===== src/rtl/adder_pipe_pkg.sv =====
// Shared definitions for the pipelined adder/subtractor: stage-count helpers and op encoding.
package adder_pipe_pkg;

  // Operation encoding carried on the 'sub' input.
  localparam logic OP_ADD = 1'b0;
  localparam logic OP_SUB = 1'b1;

  // Number of CHUNK-bit slices (and slice-add stages) for a WIDTH-bit operand.
  function automatic int unsigned nch(input int unsigned width, input int unsigned chunk);
    return width / chunk;
  endfunction

  // Enabled edges from input capture to registered result: one input stage plus one per slice.
  function automatic int unsigned lat(input int unsigned width, input int unsigned chunk);
    return nch(width, chunk) + 1;
  endfunction

endpackage


===== src/rtl/adder_sub_pipe_gen_chunk.sv =====
// Combinational CHUNK-bit slice adder with carry in and carry out.
module adder_chunk #(
  parameter int unsigned W = 4
) (
  input  logic [W-1:0] a,
  input  logic [W-1:0] b,
  input  logic         cin,
  output logic [W-1:0] s,
  output logic         cout
);

  // One extra bit catches the slice carry-out.
  assign {cout, s} = {1'b0, a} + {1'b0, b} + {{W{1'b0}}, cin};

endmodule


===== src/rtl/adder_sub_pipe_gen.sv =====
// Pipelined adder/subtractor: one CHUNK-bit slice per stage, carry registered between stages,
// operand skew and result deskew so the full result emerges at once. Valid/tag ride alongside,
// 'en' stalls the whole pipe. Reports carry-out and signed overflow.
// Optional build macro ADDER_PIPE_SAT_EN: saturate the result to signed MIN/MAX on overflow.
module adder_sub_pipe_gen
  import adder_pipe_pkg::*;
#(
  parameter int unsigned WIDTH = 16,
  parameter int unsigned CHUNK = 4,
  parameter int unsigned TAG_W = 4
) (
  input  logic             clk,
  input  logic             reset,
  input  logic             en,
  input  logic             in_valid,
  input  logic             sub,
  input  logic [WIDTH-1:0] a,
  input  logic [WIDTH-1:0] b,
  input  logic [TAG_W-1:0] in_tag,
  output logic             out_valid,
  output logic [WIDTH-1:0] sum,
  output logic             cout,
  output logic             ovf,
  output logic [TAG_W-1:0] out_tag
);

  localparam int unsigned NCH = nch(WIDTH, CHUNK);

  if ((WIDTH % CHUNK) != 0) begin : g_width_chk
    $error("adder_sub_pipe_gen: WIDTH must be a multiple of CHUNK");
  end

  localparam logic [WIDTH-1:0] SignedMin = {1'b1, {(WIDTH-1){1'b0}}};
  localparam logic [WIDTH-1:0] SignedMax = {1'b0, {(WIDTH-1){1'b1}}};

  // Subtraction is a + ~b + 1; the +1 enters as slice-0 carry-in.
  logic [WIDTH-1:0] b_eff;
  assign b_eff = (sub == OP_SUB) ? ~b : b;

  logic                      sub_q;      // stage-0 copy of sub, slice-0 carry-in
  logic [NCH:0]              vld_q;      // vld_q[s] = valid at stage s
  logic [NCH:0][TAG_W-1:0]   tag_q;      // tag_q[s] = tag at stage s
  logic [NCH-1:0]            co_w;       // combinational slice carry-outs
  logic [NCH-1:0]            carry_q;    // carry_q[k] = carry-out of slice k, at stage k+1
  logic [WIDTH-1:0]          raw_sum;    // deskewed result at stage NCH
  logic                      a_top_w;    // operand MSBs leaving the top slice stage
  logic                      bp_top_w;
  logic                      a_msb_q;    // operand MSBs aligned with raw_sum
  logic                      bp_msb_q;

  // Valid/tag pipe, inter-slice carries and operand sign bits; all hold while en=0.
  always_ff @(posedge clk) begin
    if (reset) begin
      sub_q    <= 1'b0;
      vld_q    <= '0;
      tag_q    <= '0;
      carry_q  <= '0;
      a_msb_q  <= 1'b0;
      bp_msb_q <= 1'b0;
    end else if (en) begin
      sub_q    <= sub;
      vld_q    <= {vld_q[NCH-1:0], in_valid};
      tag_q    <= {tag_q[NCH-1:0], in_tag};
      carry_q  <= co_w;
      a_msb_q  <= a_top_w;
      bp_msb_q <= bp_top_w;
    end
  end

  for (genvar k = 0; k < NCH; k++) begin : g_slice
    localparam int unsigned LO = k * CHUNK;

    // Operand skew: index j is the copy at stage j; slice k is consumed at stage k.
    logic [k:0][CHUNK-1:0]       a_sk_q, a_sk_d, bp_sk_q, bp_sk_d;
    // Result deskew: index s is the copy at stage s; slice k result is born at stage k+1.
    logic [NCH:k+1][CHUNK-1:0]   s_sk_q, s_sk_d;
    logic                        cin;
    logic [CHUNK-1:0]            s_w;

    if (k == 0) begin : g_cin_first
      assign cin     = sub_q;
      assign a_sk_d  = a[LO +: CHUNK];
      assign bp_sk_d = b_eff[LO +: CHUNK];
    end else begin : g_cin_chain
      assign cin     = carry_q[k-1];
      assign a_sk_d  = {a_sk_q[k-1:0], a[LO +: CHUNK]};
      assign bp_sk_d = {bp_sk_q[k-1:0], b_eff[LO +: CHUNK]};
    end

    if (k == NCH - 1) begin : g_deskew_last
      assign s_sk_d   = s_w;
      assign a_top_w  = a_sk_q[k][CHUNK-1];
      assign bp_top_w = bp_sk_q[k][CHUNK-1];
    end else begin : g_deskew_shift
      assign s_sk_d = {s_sk_q[NCH-1:k+1], s_w};
    end

    adder_chunk #(
      .W (CHUNK)
    ) u_add (
      .a    (a_sk_q[k]),
      .b    (bp_sk_q[k]),
      .cin  (cin),
      .s    (s_w),
      .cout (co_w[k])
    );

    // Advance this slice's skew and deskew shift registers.
    always_ff @(posedge clk) begin
      if (reset) begin
        a_sk_q  <= '0;
        bp_sk_q <= '0;
        s_sk_q  <= '0;
      end else if (en) begin
        a_sk_q  <= a_sk_d;
        bp_sk_q <= bp_sk_d;
        s_sk_q  <= s_sk_d;
      end
    end

    assign raw_sum[LO +: CHUNK] = s_sk_q[NCH];
  end

  // Signed overflow: operands agree in sign but the raw result does not.
  logic ovf_w;
  assign ovf_w = (a_msb_q == bp_msb_q) && (raw_sum[WIDTH-1] != a_msb_q);

  logic [WIDTH-1:0] sum_d;

  // Result select ahead of the output register.
  always_comb begin
    sum_d = raw_sum;
`ifdef ADDER_PIPE_SAT_EN
    if (ovf_w) begin
      sum_d = a_msb_q ? SignedMin : SignedMax;
    end
`endif
  end

  // Output register: result fields update only when a valid op emerges.
  always_ff @(posedge clk) begin
    if (reset) begin
      out_valid <= 1'b0;
      sum       <= '0;
      cout      <= 1'b0;
      ovf       <= 1'b0;
      out_tag   <= '0;
    end else if (en) begin
      out_valid <= vld_q[NCH];
      if (vld_q[NCH]) begin
        sum     <= sum_d;
        cout    <= carry_q[NCH-1];
        ovf     <= ovf_w;
        out_tag <= tag_q[NCH];
      end
    end
  end

endmodule


===== config.mk =====
export PLATFORM = asap7
export DESIGN_NAME = adder_sub_pipe_gen
export DESIGN_NICKNAME = d
export VERILOG_FILES = /design/src/rtl/adder_pipe_pkg.sv /design/src/rtl/adder_sub_pipe_gen_chunk.sv /design/src/rtl/adder_sub_pipe_gen.sv
export SDC_FILE = /design/constraint.sdc
export NUM_CORES = 1
export LEC_CHECK = 0
export ABC_AREA = 1
export BUFFER_PORTS_ARGS = -buffer_cell BUFx2_ASAP7_75t_R
export CORE_AREA = 2 2 17.3 20.6
export CORNER = WC
export CTS_CLUSTER_SIZE = 40
export DETAILED_ROUTE_END_ITERATION = 7
export DIE_AREA = 0 0 19.3 22.6
export PLACE_DENSITY = 0.59
export SYNTH_ARGS = -nofsm -noshare
export SYNTH_HDL_FRONTEND = slang
export SYNTH_SLANG_ARGS = --single-unit

===== constraint.sdc =====
# times in ps, capacitances in fF
create_clock -name clk -period 979 [get_ports clk]
set_input_delay 293.7 -clock clk [delete_from_list [all_inputs] [get_ports clk]]
set_output_delay 293.7 -clock clk [all_outputs]
set_load 2 [all_outputs]

## Word-level counts from Yosys, hierarchy flattened

Cells that the tools add are included.
Widths: inputs -> output; s select.

| storage, ports and cells | value |
|---|---|
| flip-flop bits (word level) | 175 |
| output and inout bits | 23 |
| bits of input ports | 41 |
| word-level logic and storage cells | 59 |

| operators by class | value |
|---|---|
| equal/unequal tests | 2 |
| mux-type cells | 1 |
| bitwise operators | 1 |
| reductions and logical operators | 2 |
| $add $sub $neg | 8 |

Operators by type and width:

| kind | count |
|---|---|
| $add 4x4->5 | 4 |
| $add 5x1->5 | 4 |
| $mux 16 | 1 |
| $not 16->16 | 1 |
| $reduce_and 2->1 | 1 |
| $eq 1x1->1 | 1 |
| $logic_and 1x1->1 | 1 |
| $ne 1x1->1 | 1 |

## Depth between registers and ports, before layout

Gate-level depths: netlist of the first run.

| depth | value |
|---|---|
| depth in word-level cells | 2 |
| gate-level depth with buffers | 8 |
| gate-level depth less buffers | 7 |

## Cells and area by module

From an unflattened synthesis of the first run, not the netlist that was laid out.

| unflattened totals | value |
|---|---|
| cells, all modules | 782 |
| area, all modules | 111.537 µm² |

By module, submodules not included:

| module | times used | cells each | area each (µm²) | seq. area each (µm²) |
|---|---|---|---|---|
| adder_sub_pipe_gen | 1 | 690 | 101.798 | 51.030 |
| adder_chunk | 4 | 23 | 2.435 | 0.000 |

## Worst setup path after synthesis of the first run

OpenSTA, ideal clock, no wires.

| timing | value |
|---|---|
| path type | input-to-reg |
| start | input port en |
| end | register out_tag[2] |
| required time | 951.7 ps |
| slack | 447.9 ps |
| arrival | 503.8 ps |
| path buffers | 4 |
| setup time | 27.3 ps |
| cell stages on the path | 8 |
| path through | BUFx6f > INVx4 > OR2x6 > BUFx12f > BUFx12f > NAND2x1 > OA211x2 > BUFx3 |

| between the ends | value |
|---|---|
| word-level cells in the longest chain between the ends | 1 |

Ends and longest elaborated chain:

| what | RTL line | source |
|---|---|---|
| start: declaration | adder_sub_pipe_gen.sv:14 | `input logic en,` |
| $reduce_and 2->1 (no line) | -- |  |
| end signal: assignment | adder_sub_pipe_gen.sv:154 | `out_tag <= tag_q[NCH];` |
| end: declaration | adder_sub_pipe_gen.sv:24 | `output logic [TAG_W-1:0] out_tag` |

Every way passes these cells.
A chain may end at the register's enable or synchronous reset.

==> summary.md, run 1 <==
| Metric | Value |
|---|---|
| RD Place Congestion | 0.524 |
| Buffers on Ports | 63 |
| Sink Count | 175 |
| RSZ-0062 raised after global routing | false |
| Number of cells on the worst hold path | 1 |
| CTS Hold Bufs | 0 |
| Crit-path cells | BUFx8 > INVx8 > BUFx5 > NAND2x1 > OA211x2 |
| 1st-iter DRT viols | 150 |
| Reg2Reg Depth | 7 |
| DRC | 0 |
| Worst Hold Class | reg -> reg |
| Switching Share | 24.7% |
| YS warnings | 1 |
| Std-Cell Rows | 68 |
| Total congestion overflow | 0 |
| MaxCap Viol Count | 0 |
| Antenna-violating nets left | 0 |
| Pre-CTS setup slack | 253 ps |
| Die Span Y | 22.6 microns |
| P_sw | 0.0935 mW |
| First-pass DRT Iterations | 3 |
| #FFs+latches synth | 175 |
| Post-synth top area share | 46.2% |
| Final setup fails | 0 |
| Starting Density | 39.5% |
| Post-Syn Area | 111 sq um |
| Die area | 436 sq um |
| Final nets | 830 |
| Worst Path Required | 1083 ps |
| Io pins | 64 |
| WP depth | 5 |
| Clock slew at the register clock pins of the worst setup and hold paths | 24 ps |
| P_leak | 1280 nW |
| Total track usage | 4.95% |
| Cells after DPL | 898 |
| Post-Route Skew | 8.66 ps |
| Worst Path Buf+Inv | 3 |
| Crit path DAT | 728 ps |
| Pin count of the biggest net entering global routing | 102 |
| Synth area leader | DFFHQNx1 |
| Fin cells | 930 |
| CTS buffer count | 17 |
| Tightest Pin Transition | 258 ps |
| Core area | 280 sq um |
| Seq pwr share | 49.7% |
| CP Launch Type | input pin |
| Vias per cell | 6.49 |
| Synth unique cells | 25 |
| Top cells by area, synth | DFFHQNx1, AOI21x1, AO21x1 |
| Internal power | 0.284 mW |
| Post-synthesis sequential area ratio | 46.2% |
| Global-route wire length before repair | 2.85 mm |
| Dpl cell area | 111 sq um |
| Post-DP HPWL | 1.06 mm |
| Status | finished, final reports clean |
| Post-route setup slack | 355 ps |
| Max frequency | 1.60 GHz |
| Maximum fanout along the worst path | 101 |
| CP max stage delay | 136 ps |
| Total number of vias | 6,033 |
| Commonest non-fill, non-tap cell in the layout | DFFHQNx1 |
| Slew Limit Fails | 0 |
| WHS | 67.6 ps |
| Avg Inst Size Synth | 0.139 sq um |
| Die X | 19.3 microns |
| Worst setup EP type | register |
| Core Util, Final | 41.8% |
| WS Path Type | in -> reg |
| Final period utilization | 63.7% |
| CTS tree | built |
| Leading cell types in the layout, fill and taps excluded | DFFHQNx1, AOI21x1, AO21x1, INVx1, BUFx2 |
| Syn_nets | 845 |
| PwrDens | 3250 mW/mm^2 |
| Share of post-route cells with drive strength above 1 | 23.6% |
| Top delay family on crit path | buffers and inverters |
| Final Hold Fails | 0 |
| WL/cell | 1.85 microns |
| Power share of the clock group | 37.6% |
| CTS Buffer Depth | 2 |
| Fin crit period | 624 ps |
| Worst skew pair latency | 125 ps |
| Fill cells | 1,391 |
| H-tree depth | 4 |
| CTS Root Cell | BUFx4 |
| Syn Inst Count | 796 |
| Post-route cell area | 117 sq um |
| Rel. slew slack | 19.4% |
| VDD IR max | 0.00107 V |
| Post-CTS setup buffers | 0 |
| Inserted Diodes | 0 |
| Total power draw | 0.379 mW |
| Setup TNS | 0 ps |
| DRT Wirelength | 1.72 mm |
| Combinational Power Share | 12.7% |
| Area added between synthesis and finish | 5.64% |
| Vias in the first global route | 5,704 |
| Slowest CP cell | BUFx5 |
| Post-CTS sizing | 0 |
-- worst reg2reg max path, stage by stage (launching register included) --
cell      delay, ps
DFFHQNx1         82
INVx1            25
FAx1             66
INVx1            37
FAx1             53
NOR3x1           43
OR2x2            44
AOI21x1          18
-- state kept, by name (all words and copies together), names as in the netlist, 4 cells and up --
| name | cells |
|---|---|
| g_slice.s_sk_d | 24 |
| g_slice.a_sk_d | 24 |
| g_slice.bp_sk_d | 24 |
| tag_q | 20 |
| g_slice.s_sk_q | 16 |
| sum | 16 |
| g_slice.a_sk_q | 15 |
| g_slice.bp_sk_q | 15 |
| vld_q | 5 |
| carry_q | 4 |
| out_tag | 4 |
-- cell families (layout without fill, tap and decap cells) --
group / Yosys count / count (layout) / share of synthesized area [%]
adder cells (fa/ha/maj): 8 / 8 / 1.48
XOR/XNOR: 22 / 22 / 3.19
flip-flops: 175 / 175 / 46.2
AND/OR/NAND/NOR: 78 / 78 / 6.78
AO/OA/AOI/OAI: 334 / 334 / 31.7
buffers and inverters: 179 / 177 / 10.7
-- area by class of cell --
class	instances	area, sq um	area share (%)
multi-input cells	442	47.7	40.8
repair buffers	67	5.16	4.42
clock inverters	5	0.452	0.387
inverters	78	3.53	3.02
well taps	136	3.97	3.40
flip-flops and latches	175	51.0	43.7
clock buffers	27	4.94	4.23
-- cell usage after synthesis --
| cell | count |
|---|---|
| AND2x2 | 4 |
| AND3x1 | 1 |
| AO21x1 | 128 |
| AOI21x1 | 139 |
| BUFx12f | 3 |
| BUFx2 | 79 |
| BUFx3 | 16 |
| BUFx4f | 1 |
| BUFx6f | 2 |
| DFFHQNx1 | 175 |
| FAx1 | 8 |
| INVx1 | 77 |
| INVx4 | 1 |
| NAND2x1 | 46 |
| NOR2x1 | 15 |
| NOR3x1 | 8 |
| OA211x2 | 41 |
| OA21x2 | 16 |
| OAI21x1 | 8 |
| OAI22x1 | 2 |
| OR2x2 | 2 |
| OR2x6 | 1 |
| OR3x1 | 1 |
| XNOR2x2 | 18 |
| XOR2x2 | 4 |
-- per-layer routing --
| metal | part of all wire (%) | wire length [microns] | vias to the layer above | global-route usage, % |
|---|---|---|---|---|
| M1 | - | - | 2561 | - |
| M2 | 45 | 780 | 3279 | 11.8 |
| M3 | 45 | 776 | 151 | 8.82 |
| M4 | 6.0 | 104 | 42 | 2.02 |
| M5 | 3.6 | 62 | 0 | 1.71 |
| M6 | 0 | 0 | 0 | 0 |
| M7 | 0 | 0 | - | 0 |
-- power by group through the flow --
stage / Clock, mW / Sequential (mW) / Combinational [mW]
final: 0.143 / 0.188 / 0.0480
after global placement: 0 / 0.194 / 0.0482
after floorplan: 0 / 0.193 / 0.0459
after detailed placement: 0 / 0.194 / 0.0484
after global routing: 0.150 / 0.189 / 0.0512
after CTS: 0.145 / 0.189 / 0.0486
-- final timing paths --
check                                           start  slack [ps]                   end
worst max-delay path                               en         355              vld_q[0]
worst min register to register   g_slice[1].s_sk_d[5]          68  g_slice[1].s_sk_d[9]
worst min-delay path             g_slice[1].s_sk_d[5]          68  g_slice[1].s_sk_d[9]
worst max register to register  g_slice[2].bp_sk_q[8]         583  g_slice[2].s_sk_d[6]
Power figures use the tool's default switching activity.
==> run 2: changes to the inputs <==
ABC_AREA = 0   (was 1)
CORE_AREA = 2 2 17.8 21.2   (was 2 2 17.3 20.6)
DIE_AREA = 0 0 19.8 23.2   (was 0 0 19.3 22.6)
PLACE_DENSITY = 0.61   (was 0.59)
clock period = 531 ps   (was 979 ps; I/O delays follow)
==> summary.md, run 2 <==
| Metric | Value |
|---|---|
| Status | finished, final reports clean |
| Power share of the clock group | 39.3% |
| First-pass DRT Iterations | 4 |
| DRC | 0 |
| Antenna-violating nets left | 0 |
| Pin count of the biggest net entering global routing | 56 |
| Seq pwr share | 48.2% |
| Die X | 19.8 microns |
| Post-synthesis sequential area ratio | 43.1% |
| Setup TNS | 0 ps |
| Avg Inst Size Synth | 0.129 sq um |
| PwrDens | 6090 mW/mm^2 |
| Post-route cell area | 118 sq um |
| YS warnings | 1 |
| #FFs+latches synth | 175 |
| Crit path DAT | 267 ps |
| Worst setup EP type | output port |
| Worst Hold Class | in -> reg |
| Worst Hold Endpoint | tag_q[2] |
| Slew Limit Fails | 0 |
| RD Place Congestion | 0.523 |
| Post-synth top area share | 43.1% |
| Final Hold Fails | 0 |
| Tightest Pin Transition | 153 ps |
| Commonest non-fill, non-tap cell in the layout | DFFHQNx1 |
| 1st-iter DRT viols | 187 |
| Share of post-route cells with drive strength above 1 | 40.9% |
| MaxCap Viol Count | 0 |
| Maximum fanout along the worst path | 2 |
| Synth area leader | DFFHQNx1 |
| Starting Density | 39.8% |
| Post-Syn Area | 118 sq um |
| WL/cell | 1.91 microns |
| VDD IR max | 0.00188 V |
| Fin cells | 946 |
| M4 wire length | 127 microns |
| Post-CTS sizing | 0 |
| Share of synthesized registers carrying an async set or reset | 0% |
| Final nets | 843 |
| Number of cells on the worst hold path | 2 |
| Total congestion overflow | 0 |
| H-tree depth | 4 |
| Final period utilization | 80.3% |
| Worst R2R Setup Slack | 117 ps |
| P_sw | 0.165 mW |
| Leading cell types in the layout, fill and taps excluded | DFFHQNx1, OA211x2, NAND2x1, INVx1, BUFx2 |
| Core area | 297 sq um |
| Worst skew pair latency | 126 ps |
| Total number of vias | 6,178 |
| Post-route setup slack | 105 ps |
| Pre-CTS setup slack | 89.5 ps |
| Post-synth top cells | BUFx2, DFFHQNx1, OA211x2, NAND2x1, INVx1 |
| Inserted Diodes | 0 |
| Die Span Y | 23.2 microns |
| CP Launch Type | register |
| Min-delay src | in_tag[2] |
| Max frequency | 2.35 GHz |
| Final setup fails | 0 |
| Post-Route Skew | 9.49 ps |
| Cells after DPL | 915 |
| CTS tree | built |
| P_leak | 1310 nW |
| Total track usage | 4.81% |
| Buffers on Ports | 63 |
| CTS buffer count | 17 |
| Core Util, Final | 39.6% |
| Switching Share | 23.1% |
| RSZ-0062 raised after global routing | false |
| Combinational Power Share | 12.4% |
| Internal power | 0.549 mW |
| CTS Hold Bufs | 0 |
| Post-CTS setup buffers | 0 |
| Reg2Reg Depth | 7 |
| Vias in the first global route | 5,716 |
| Length of routed wiring on M2 | 756 microns |
| Wire length on M3 | 866 microns |
| CTS Root Cell | BUFx4 |
| Synth Flop Type | DFFHQNx1 |
| Syn Inst Count | 918 |
| Syn_nets | 967 |
| Dpl cell area | 112 sq um |
| CP startpoint | out_valid |
| Count leader, synth | BUFx2 |
| Die area | 459 sq um |
| Top cells by area, synth | DFFHQNx1, OA211x2, BUFx2 |
| Vias per cell | 6.53 |
| Sink Count | 175 |
| Clock slew at the register clock pins of the worst setup and hold paths | 26 ps |
| WS Path Type | reg -> out |
| Synth unique cells | 24 |
| FF-to-FF Start | carry_q[0] |
| Io pins | 64 |
| Worst Path Required | 372 ps |
| Rel. slew slack | 52.3% |
| Post-DP HPWL | 1.23 mm |
| Worst r2r dst | g_slice[1].s_sk_d[6] |
| Global-route wire length before repair | 2.88 mm |
| CTS Buffer Depth | 2 |
| Std-Cell Rows | 70 |
| Fin crit period | 426 ps |
| Area added between synthesis and finish | -0.665% |
| DRT Wirelength | 1.81 mm |
run 2: cells by family after synthesis:
group / count (synthesis) / synth area share (%)
DFF: 175 / 43.1
AOI/OAI and AO/OA: 195 / 18.7
xor gates and xnor gates: 32 / 4.34
and+or+nand+nor: 160 / 11.8
adders and majority gates: 24 / 3.16
buffers and inverters: 332 / 18.8
run 2: worst max-delay path: stages (launching register included):
cell and delay [ps]:
DFFHQNx1 87, INVx1 19, BUFx2 33
run 2: worst max path at each step:
stage | end | cells past startpoint
finish | out_valid | 2
floorplan | g_slice[2].s_sk_d[6] | 8
global route | sum[11] | 2
detailed placement | g_slice[2].bp_sk_d[4] | 5
global placement | sum[5] | 4
CTS | sum[11] | 2
run 2: cell type report:
class                      count  area (sq um)
inverter                     109          4.93
fill                        1399           179
tap                          140          4.08
clock buffer                  26          5.38
timing repair buffer          80          6.66
multi-input combinational    411          45.0
sequential                   175          51.0
clock inverter                 5         0.423
run 2: per-layer routing:
metal  track usage, %  vias up  part of all wire (%)
M7                  0        -                     0
M6                  0        0                     0
M5               1.52        0                   3.0
M4               1.94       46                   7.0
M3               9.20      196                    48
M2               10.9     3387                    42
M1                  -     2549                     -
run 2: power by group through the flow:
stage | combinational [mW] | sequential (mW) | clock [mW]
3_5_place_dp | 0.0898 | 0.355 | 0
5_1_grt | 0.0949 | 0.347 | 0.294
2_1_floorplan | 0.0982 | 0.354 | 0
4_1_cts | 0.0902 | 0.346 | 0.285
6_report | 0.0891 | 0.346 | 0.282
3_3_place_gp | 0.0893 | 0.355 | 0
run 2: per-stage QoR:
| stage | total power, mW | hold WS, ps |
|---|---|---|
| after floorplan | 0.452 | 93.8 |
| after global routing | 0.736 | 73.2 |
| after detailed placement | 0.445 | 97.3 |
| after global placement | 0.445 | 97.5 |
| final | 0.716 | 80.8 |
| after CTS | 0.721 | 76.2 |
